**config.mk**
```make
export PLATFORM = ihp-sg13g2
export DESIGN_NAME = mem_port_arbiter
export DESIGN_NICKNAME = d
export VERILOG_FILES = /design/src/rtl/mem_port_arbiter.sv
export SDC_FILE = /design/constraint.sdc
export NUM_CORES = 1
export LEC_CHECK = 0
export BUFFER_PORTS_ARGS = -buffer_cell sg13g2_buf_2
export CORE_UTILIZATION = 50
export DETAILED_ROUTE_END_ITERATION = 10
export HOLD_SLACK_MARGIN = 0.1
export PLACE_DENSITY = 0.83
export SYNTH_ARGS = -nofsm -noshare
export SYNTH_HDL_FRONTEND = slang
export SYNTH_SLANG_ARGS = --single-unit
```
**constraint.sdc**
```tcl
create_clock -name clk -period 1.25 [get_ports clk]
set_input_delay 0.125 -clock clk [delete_from_list [all_inputs] [get_ports clk]]
set_output_delay 0.125 -clock clk [all_outputs]
set_load 0.1 [all_outputs]
```
**src/rtl/mem_port_arbiter.sv**
```systemverilog
// mem_port_arbiter: shares one single-port RAM between fetch and data ports.
// Data port wins by default; a run counter forces fetch after MAX_RUN grants.
module mem_port_arbiter #(
  parameter int AW      = 32,
  parameter int DW      = 32,
  parameter int MEM_LAT = 2,
  parameter int MAX_RUN = 4
) (
  input  logic          clk,
  input  logic          rst,
  input  logic          if_req,
  input  logic [AW-1:0] if_addr,
  output logic [DW-1:0] if_rdata,
  output logic          if_ack,
  output logic          if_stall,
  input  logic          dm_req,
  input  logic          dm_we,
  input  logic [AW-1:0] dm_addr,
  input  logic [DW-1:0] dm_wdata,
  output logic [DW-1:0] dm_rdata,
  output logic          dm_ack,
  output logic          dm_stall,
  output logic          ram_en,
  output logic          ram_we,
  output logic [AW-1:0] ram_addr,
  output logic [DW-1:0] ram_wdata,
  input  logic [DW-1:0] ram_rdata
);

  typedef enum logic [1:0] {
    IDLE,
    ACCESS,
    RESP
  } state_t;

  state_t     state;
  logic       own_dm;
  logic [3:0] lat_cnt;
  logic [3:0] run_cnt;
  logic       pick_dm;
  logic       run_full;

  assign run_full = (run_cnt == 4'(MAX_RUN));
  assign pick_dm  = dm_req & ~(if_req & run_full);

  assign if_stall = if_req & ~if_ack;
  assign dm_stall = dm_req & ~dm_ack;

  always_ff @(posedge clk) begin
    if (!rst) begin
      state     <= IDLE;
      own_dm    <= 1'b0;
      lat_cnt   <= '0;
      run_cnt   <= '0;
      if_ack    <= 1'b0;
      dm_ack    <= 1'b0;
      ram_en    <= 1'b0;
      ram_we    <= 1'b0;
      ram_addr  <= '0;
      ram_wdata <= '0;
      if_rdata  <= '0;
      dm_rdata  <= '0;
    end else begin
      if_ack <= 1'b0;
      dm_ack <= 1'b0;
      unique case (state)
        IDLE: begin
          if (if_req | dm_req) begin
            own_dm    <= pick_dm;
            ram_en    <= 1'b1;
            ram_we    <= pick_dm & dm_we;
            ram_addr  <= pick_dm ? dm_addr : if_addr;
            ram_wdata <= pick_dm ? dm_wdata : '0;
            lat_cnt   <= 4'(MEM_LAT - 1);
            state     <= ACCESS;
            // Only data grants that overtake a waiting fetch count.
            if (pick_dm && if_req)
              run_cnt <= run_full ? run_cnt : run_cnt + 4'd1;
            else
              run_cnt <= '0;
          end
        end
        ACCESS: begin
          if (lat_cnt != 4'd0) begin
            lat_cnt <= lat_cnt - 4'd1;
          end else begin
            if (!ram_we) begin
              if (own_dm) dm_rdata <= ram_rdata;
              else        if_rdata <= ram_rdata;
            end
            ram_en <= 1'b0;
            ram_we <= 1'b0;
            if_ack <= ~own_dm;
            dm_ack <= own_dm;
            state  <= RESP;
          end
        end
        RESP: begin
          state <= IDLE;
        end
        default: begin
          state <= IDLE;
        end
      endcase
    end
  end

endmodule

```
* Yosys cells after proc, flatten, opt, wreduce, memory -nomap -nowiden
Index checks and enable logic that the tools add are counted.
** Storage, ports and cells
- Flip-flop bits (word level) :: 143
- Bits of input ports :: 133
- Output and inout port bits :: 134
- Word-level logic and storage cells :: 61
** Cells by class
- $add $sub $neg :: 2
- Eq/ne operators :: 6
- Mux-type cells :: 15
- Bitwise operators :: 14
- Reductions and logical operators :: 12
** Operators by type and width (count)
- two-way mux 32 bit :: 2
- two-way mux 4 bit :: 4
- AND reduction 3 bit :: 3
- inequality test 2 bit (second input constant) :: 4
- NOT 1 bit :: 8
- one-hot mux 4 bit (2 select lines) :: 1
- AND reduction 4 bit :: 2
- bitwise AND 1 bit :: 5
- adder 4 x 1 -> 4 bit (second input constant) :: 1
- equality test 4 x 3 -> 1 bit (second input constant) :: 1
- two-way mux 2 bit :: 2
- one-hot mux 1 bit (2 select lines) :: 2
- one-hot mux 2 bit (2 select lines) :: 1
- AND reduction 2 bit :: 2
- nonzero test 4 bit :: 1
- subtractor 4 x 1 -> 4 bit (second input constant) :: 1
- two-way mux 1 bit :: 3
- OR reduction 3 bit :: 1
- equality test 2 x 1 -> 1 bit (second input constant) :: 1
- logical NOT 2 bit :: 1
- nonzero test 2 bit :: 1
- logical AND 1 bit :: 1
- OR 1 bit :: 1

* Depth between registers and ports, before layout
Gate-level depths: netlist of run 1.
- Depth in word-level cells :: 7
- Mapped depth :: 7
- Depth with buffers taken out :: 4

* Worst setup path before layout of run 1
OpenSTA, ideal clock, no wires.
- Kind :: register to output
- From :: reg dm_ack
- To :: out dm_stall
- Arrival time :: 1122 ps
- Required time :: 1125 ps
- Slack :: 3 ps
- Cell stages (with the launch flop) :: 2
- Path buffers :: 0
- Path through :: dfrbpq_1 > nor2b_1
** Between the ends
- Word-level cells in the longest chain between the ends :: 2
** Ends and longest elaborated chain
- from (decl) :: RTL line 21 : output logic dm_ack,
- from (signal assigned) :: RTL line 94 : dm_ack <= own_dm;
- NOT 1 bit :: RTL line 47 : assign dm_stall = dm_req & ~dm_ack;
- bitwise AND 1 bit :: RTL line 47
- to (decl) :: RTL line 22 : output logic dm_stall,
Every way passes these cells.

* Worst setup path after layout of run 1
- From :: reg state[0]
- To :: reg ram_addr[30]
** Between the ends
- Word-level cells in the longest chain between the ends :: 2
** Ends and longest elaborated chain
- from (decl) :: RTL line 36 : state_t state;
- from (signal assigned) :: RTL line 51 : state <= IDLE;
- from (signal assigned) :: RTL line 75 : state <= ACCESS;
- from (signal assigned) :: RTL line 95 : state <= RESP;
- logical NOT 2 bit :: RTL line 66 : unique case (state)
- AND reduction 2 bit (no source line)
- to (signal assigned) :: RTL line 72 : ram_addr <= pick_dm ? dm_addr : if_addr;
- to (decl) :: RTL line 25 : output logic [AW-1:0] ram_addr,
Every way passes these cells.
A chain may end at the register's enable or synchronous reset.

==> metrics, run 1 <==
CP Cell Sequence=nor2_2 > and2_2 > buf_1 > o21ai_1 > a221oi_1; Hold Crit Endpoint=run_cnt[0]; Setup crit end kind=flop; io pins=roughly 270; Die ar.=35200 um^2; DR WL Metal3=14700 um; Post-Syn Area per Cell=19.1 um^2; Metal2 WL=20300 um; cells after synthesis=610; Die X=188 um; DR WL/cell=roughly 32 um; period utilization=1.04; setup slack, reg-to-reg=-50 ps; GR Overflow Total=0; routed length on Metal4=4530 um; # H-tree levels=5; core area=22400 um^2; setup_tns=-131 ps; vias in the first global route=7025; Psw=3660 uW; Register-to-Register Path Depth=5; placed cell areas=roughly 15000 um^2; vias=7119; worst skew pair latency=~370 ps; Flop pwr share=0.453; tap cells=0; gr usage total=0.140; Fillers=approximately 630; pwr/cell area=782 nW/um^2; post-DP HPWL=21900 um; via-per-instance ratio=approximately 5.7; synth warn=1; Reg clk slew, reported paths=approximately 30 ps; combinational power share=0.174; WP data arrival=1490 ps; effective utilization at floorplan=0.518; most frequent cells after synthesis=dfrbpq_1 (143), inv_1 (102), and2_1 (68); Worst EP required=1440 ps; largest net degree at the start of global routing=17; failing checks=max-fanout violations, negative setup slack; Max FO, Critical Path=7; Hold Path Origin=rst; Post-synth top flop=dfrbpq_1; slowest stage delay, CP=210 ps; status=finished, violations left; share of cells above drive strength 1=0.278; synth unique cells=28; reg2reg start=state[0]; antenna fix cells=0; CTS tree=built; Synth Register Bits=roughly 140; critical path class=flop to flop; clk root buf=buf_8; CP max-delay cell=dfrbpq_1; Max Root-Sink Buffers=3; startpoint types=flop; P_int=~11000 uW; Placer Congestion=0.585; area leader, netlist=dfrbpq_1; drt pass-1 iters=4; top cells by area, synth=dfrbpq_1 (60%), mux2_1 (10%), and2_1 (5.3%); clk sinks=143; Hold Path Depth=4; most frequent cell after synthesis=dfrbpq_1; Clock Power Share=0.372; max-fanout violation count=1; port bufs=roughly 270; endpoints failing hold=0; Max-cap violations=0; initial antenna violation count=0; reg-to-reg endpoint=ram_addr[30]; DR DRC count=0; Layout area overhead=64.1%; Die Y=188 um; Post-Syn Area=roughly 12000 um^2; worst slew pin tran=235 ps; final setup violation count=6; layout net count=1370; Layout Skew=9.77 ps; fin. max-slew vios=0; antenna viol nets, final=0; worst hold path class=input pin to flop; Rel. slew slack=0.906; Tmin final=1300 ps; Seq/Total Area, Yosys=0.602; final setup margin=-48.4 ps; Seq. cell area=7010 um^2; FMAX=0.770 GHz; Row Count=39; total power=14900 uW; global-route wire length before repair=55000 um; routed wire length=~40000 um; initial drt markers=662; Final Cell Area=19100 um^2; VDD IR max=9.16 mV; footprint of the multi-input gates=3690 um^2; TritonCTS buffer count=49; Lkg Pwr=roughly 0.43 uW; share of the synthesized area in the top cell type=0.602; switching portion of total power=0.245
per-layer routing:
layer	global-route usage	up-vias	share of wire
Metal1	-	3254	-
Metal2	0.371	3358	0.51
Metal3	0.187	499	0.37
Metal4	0.0244	8	0.11
Metal5	0	-	0.0016
final cells by class:
cell class              instances  area share
inverters                     102      0.0291
flip-flops and latches        143       0.367
repair buffers                474       0.273
clock buffers                  49      0.0788
tie cells                     143      0.0544
clock inverters                15     0.00428
multi-input cells             324       0.193
repair_timing:
action,in CTS,in global routing
hold buffers,132,0
setup buffers,0,8
hold endpoints to repair,132,0
resized for setup,0,13
setup endpoints to repair,0,52
critical path: cells and delay by family, from the launching register on:
kind                   cells  cell delay (ps)
AOI/OAI and AO/OA          2              340
and+or+nand+nor            2              370
buffers and inverters      1              210
DFF                        1              210
logic make-up after synthesis:
group / share of synthesized area
other: 0.000624
DFF: 0.602
AOI/OAI and AO/OA: 0.102
buffers and inverters: 0.0819
muxes: 0.101
and+or+nand+nor: 0.112
power groups by stage:
| stage | Combinational, uW | Clock (uW) | Sequential (uW) |
|---|---|---|---|
| after CTS | 2450 | 5480 | 6740 |
| after detailed placement | 2180 | 0 | 6790 |
| final | 2600 | 5560 | 6770 |
| after global placement | 2160 | 0 | 6780 |
| after global routing | 2700 | 5780 | 6780 |
| after floorplan | 590 | 0 | 7790 |
placed cells by master, fill, tap and decap left out, types with 2 or more instances in the layout:
| master | count |
|---|---|
| buf_2 | 284 |
| tiehi | 143 |
| dfrbpq_1 | 141 |
| dlygate4sd3_1 | 132 |
| inv_1 | 117 |
| and2_1 | 67 |
| o21ai_1 | 66 |
| mux2_1 | 65 |
| buf_1 | 53 |
| nand2_1 | 42 |
| buf_8 | 35 |
| a221oi_1 | 33 |
| buf_16 | 16 |
| nor2_1 | 10 |
| nand3_1 | 7 |
| a21oi_1 | 7 |
| or3_1 | 4 |
| nand2b_1 | 3 |
| buf_4 | 3 |
| nor2b_1 | 2 |
| a21oi_2 | 2 |
| nor4_1 | 2 |
| nor3_1 | 2 |
| nand4_1 | 2 |
| dfrbpq_2 | 2 |
state kept, by name, summed over array words and instances, names as in the netlist:
signal and flops:
own_dm 1, if_ack 1, ram_we 1, dm_ack 1, ram_en 1, run_cnt 4, ram_wdata 32, lat_cnt 4
dm_rdata 32, ram_addr 32, state 2, if_rdata 32
worst max path at each step:
stage / startpoint / endpoint / slack, ps / depth (start not counted)
after floorplan: dm_ack / dm_stall / 3 / 1
after global placement: state[0] / dm_rdata[25] / 80 / 6
after detailed placement: lat_cnt[1] / dm_rdata[13] / 40 / 6
after CTS: lat_cnt[1] / dm_rdata[12] / 20 / 6
after global routing: state[0] / ram_wdata[29] / -60 / 6
final: state[0] / ram_addr[30] / -50 / 5
metrics by stage:
step	util	cells	setup slack [ps]	hold slack, ps
finish	0.851	1250	-48.4	175
global route	0.851	1250	-56.8	174
CTS	0.846	1242	23.3	109
detailed placement	0.680	1046	37.8	278
global placement	0.680	1046	84.0	271
floorplan	-	752	2.51	235
Note: power is estimated with default switching activity, not from simulation.
==> inputs of run 2 (changes only) <==
==> constraint.sdc (replaced) <==
create_clock -name clk -period 1.25 [get_ports clk]
set_input_delay 0.0625 -clock clk [delete_from_list [all_inputs] [get_ports clk]]
set_output_delay 0.0625 -clock clk [all_outputs]
set_load 0.1 [all_outputs]
==> metrics, run 2 (synthesis results as in run 1) <==
Die ar.=35200 um^2 (unchanged); startpoint types=flop (unchanged); Layout Skew=12.1 ps (was 9.77 ps); Reg clk slew, reported paths=30 ps (about the same); fin. max-slew vios=0 (unchanged); drt pass-1 iters=5 (was 4); commonest non-fill, non-tap cell in the layout=buf_2 (unchanged); Register-to-Register Path Depth=7 (was 5); CP Cell Sequence=nor2_2 > buf_1 > nand2_1 > a21oi_2 > buf_8 > buf_1 > a221oi_1 (was nor2_2 > and2_2 > buf_1 > o21ai_1 > a221oi_1); antenna fix cells=0 (unchanged); WP data arrival=1510 ps (was 1490 ps); Psw=3670 uW (was 3660 uW); placed cell areas=15200 um^2 (about the same); most frequent cells in the layout=buf_2 (284), dfrbpq_1 (143), tiehi (143) (was buf_2 (284), tiehi (143), dfrbpq_1 (141)); CTS tree=built (unchanged); initial drt markers=676 (was 662); Max FO, Critical Path=8 (was 7); final setup violation count=3 (was 6); slowest stage delay, CP=210 ps (about the same); vias in the first global route=7011 (was 7025); share of cells above drive strength 1=0.281 (was 0.278); effective utilization at floorplan=0.518 (unchanged); setup_tns=-36.6 ps (was -131 ps); core area=22400 um^2 (unchanged); Flop pwr share=0.452 (was 0.453); CP max-delay cell=dfrbpq_1 (unchanged); max-fanout violation count=1 (unchanged); Max-cap violations=0 (unchanged); Hold Path Origin=dm_wdata[3] (was rst); failing checks=max-fanout violations, negative setup slack (unchanged); Hold Crit Endpoint=ram_wdata[3] (was run_cnt[0]); Hold Path Depth=4 (unchanged); Die Y=188 um (unchanged); port bufs=266 (unchanged); DR DRC count=0 (unchanged); final setup margin=-29.7 ps (was -48.4 ps); reg2reg start=state[1] (was state[0]); GR Overflow Total=0 (unchanged); global-route wire length before repair=57000 um (was 55000 um); Lkg Pwr=0.424 uW (was 0.431 uW); VDD IR max=10.6 mV (was 9.16 mV); Layout area overhead=63.9% (was 64.1%); Die X=188 um (unchanged); status=finished, violations left (unchanged); Layout Cells excl Fill=1245 (was 1250); worst slew pin tran=242 ps (was 235 ps); delay-heaviest family, CP=buffers and inverters (was simple AND/OR/NAND/NOR gates); gr usage total=0.146 (was 0.140); Inst Count DP=1047 (was 1046); Tmin final=1280 ps (was 1300 ps); via-per-instance ratio=5.69 (was 5.70); initial antenna violation count=0 (unchanged); clk root buf=buf_8 (unchanged); Max Root-Sink Buffers=3 (unchanged); combinational power share=0.173 (was 0.174); io pins=267 (unchanged); period utilization=1.02 (was 1.04); TritonCTS buffer count=49 (unchanged); critical path class=flop to flop (unchanged); Clock Power Share=0.375 (was 0.372); worst hold path class=input pin to flop (unchanged); WP buf/inv=3 (was 1); Row Count=39 (unchanged); setup slack, reg-to-reg=-30 ps (was -50 ps); FMAX=0.781 GHz (was 0.770 GHz); switching portion of total power=0.246 (was 0.245); pwr/cell area=784 nW/um^2 (was 782 nW/um^2); worst skew pair latency=380 ps (was 370 ps); Critical Path Most Common Cell=buf_1; vias=7087 (was 7119); reg-to-reg endpoint=ram_addr[10] (was ram_addr[30]); # H-tree levels=5 (unchanged); P_int=11300 uW (about the same); Fillers=655 (was 627); Setup crit end kind=flop (unchanged); endpoints failing hold=0 (unchanged); post-DP HPWL=22000 um (was 21900 um); DR WL/cell=31.4 um (was 31.7 um); routed wire length=39100 um (was 39600 um); layout net count=1365 (was 1370); tap cells=0 (unchanged); Worst EP required=1480 ps (was 1440 ps); largest net degree at the start of global routing=17 (unchanged); Placer Congestion=0.584 (was 0.585); RSZ-0062 raised after global routing=yes; antenna viol nets, final=0 (unchanged); Final Cell Area=19100 um^2 (about the same); clk sinks=143 (unchanged); Rel. slew slack=0.903 (was 0.906)
-- run 2: cell types whose count changed in the layout (fill, tap and decap cells not counted) --
cell,delta
dfrbpq_1,+2
buf_4,+4
nor2b_1,-1
nor2b_2,+1
buf_8,-1
buf_1,-8
dfrbpq_2,-2
-- run 2: worst max path at each step --
| stage | from | endpoint | slack [ps] | cells past startpoint |
|---|---|---|---|---|
| after detailed placement | lat_cnt[1] | dm_rdata[22] | 30 | 6 |
| final | state[1] | ram_addr[10] | -30 | 7 |
| after floorplan | ram_we | if_rdata[27] | 40 | 6 |
| after global placement | state[0] | dm_rdata[20] | 90 | 6 |
| after CTS | lat_cnt[1] | dm_rdata[22] | 20 | 6 |
| after global routing | state[1] | ram_addr[10] | -70 | 7 |
-- run 2: through the flow --
step | worst slack (ps) | hold WS [ps] | utilization | total power [uW]
6_report | -29.7 | 252 | 0.850 | 14900
5_1_grt | -65.0 | 222 | 0.850 | 15300
4_1_cts | 24.2 | 218 | 0.847 | 14700
3_5_place_dp | 27.4 | 237 | 0.679 | 8960
3_3_place_gp | 86.3 | 235 | 0.679 | 8930
2_1_floorplan | 41.5 | 172 | - | 8380
-- run 2: power by group through the flow --
stage,Combinational (uW),Clock [uW],Sequential [uW]
6_report,2590,5600,6750
5_1_grt,2690,5830,6770
4_1_cts,2450,5530,6740
3_5_place_dp,2180,0,6790
3_3_place_gp,2160,0,6770
2_1_floorplan,590,0,7790
-- run 2: final cells by class --
| type | count | area [um^2] | share of cell area |
|---|---|---|---|
| Clock buffer | 49 | 1500 | 0.0789 |
| Clock inverter | 15 | 81.6 | 0.00428 |
| Inverter | 102 | 555 | 0.0291 |
| Multi-Input combinational cell | 324 | 3690 | 0.194 |
| Sequential cell | 143 | 7010 | 0.368 |
| Tie cell | 143 | 1040 | 0.0545 |
| Timing Repair Buffer | 469 | 5180 | 0.272 |
-- run 2: layer usage --
metal   global-route usage  wire, um
Metal2               0.398     20600
Metal3               0.185     14500
Metal4              0.0285      4020
Metal5                   0         0
-- run 2: what timing repair did --
item                                    in CTS  in global routing
endpoints found under the setup margin       0                 81
resized for setup                            0                 21
hold buffers                               133                  0
setup buffers                                0                  2
endpoints found under the hold margin      138                  0
-- run 2: worst reg2reg max path, delay by kind of cell (launching register included) --
kind                   cells  stage delay [ps]
flip-flops                 1              210
AO/OA/AOI/OAI              2              270
buffers and inverters      3              420
AND/OR/NAND/NOR            2              220
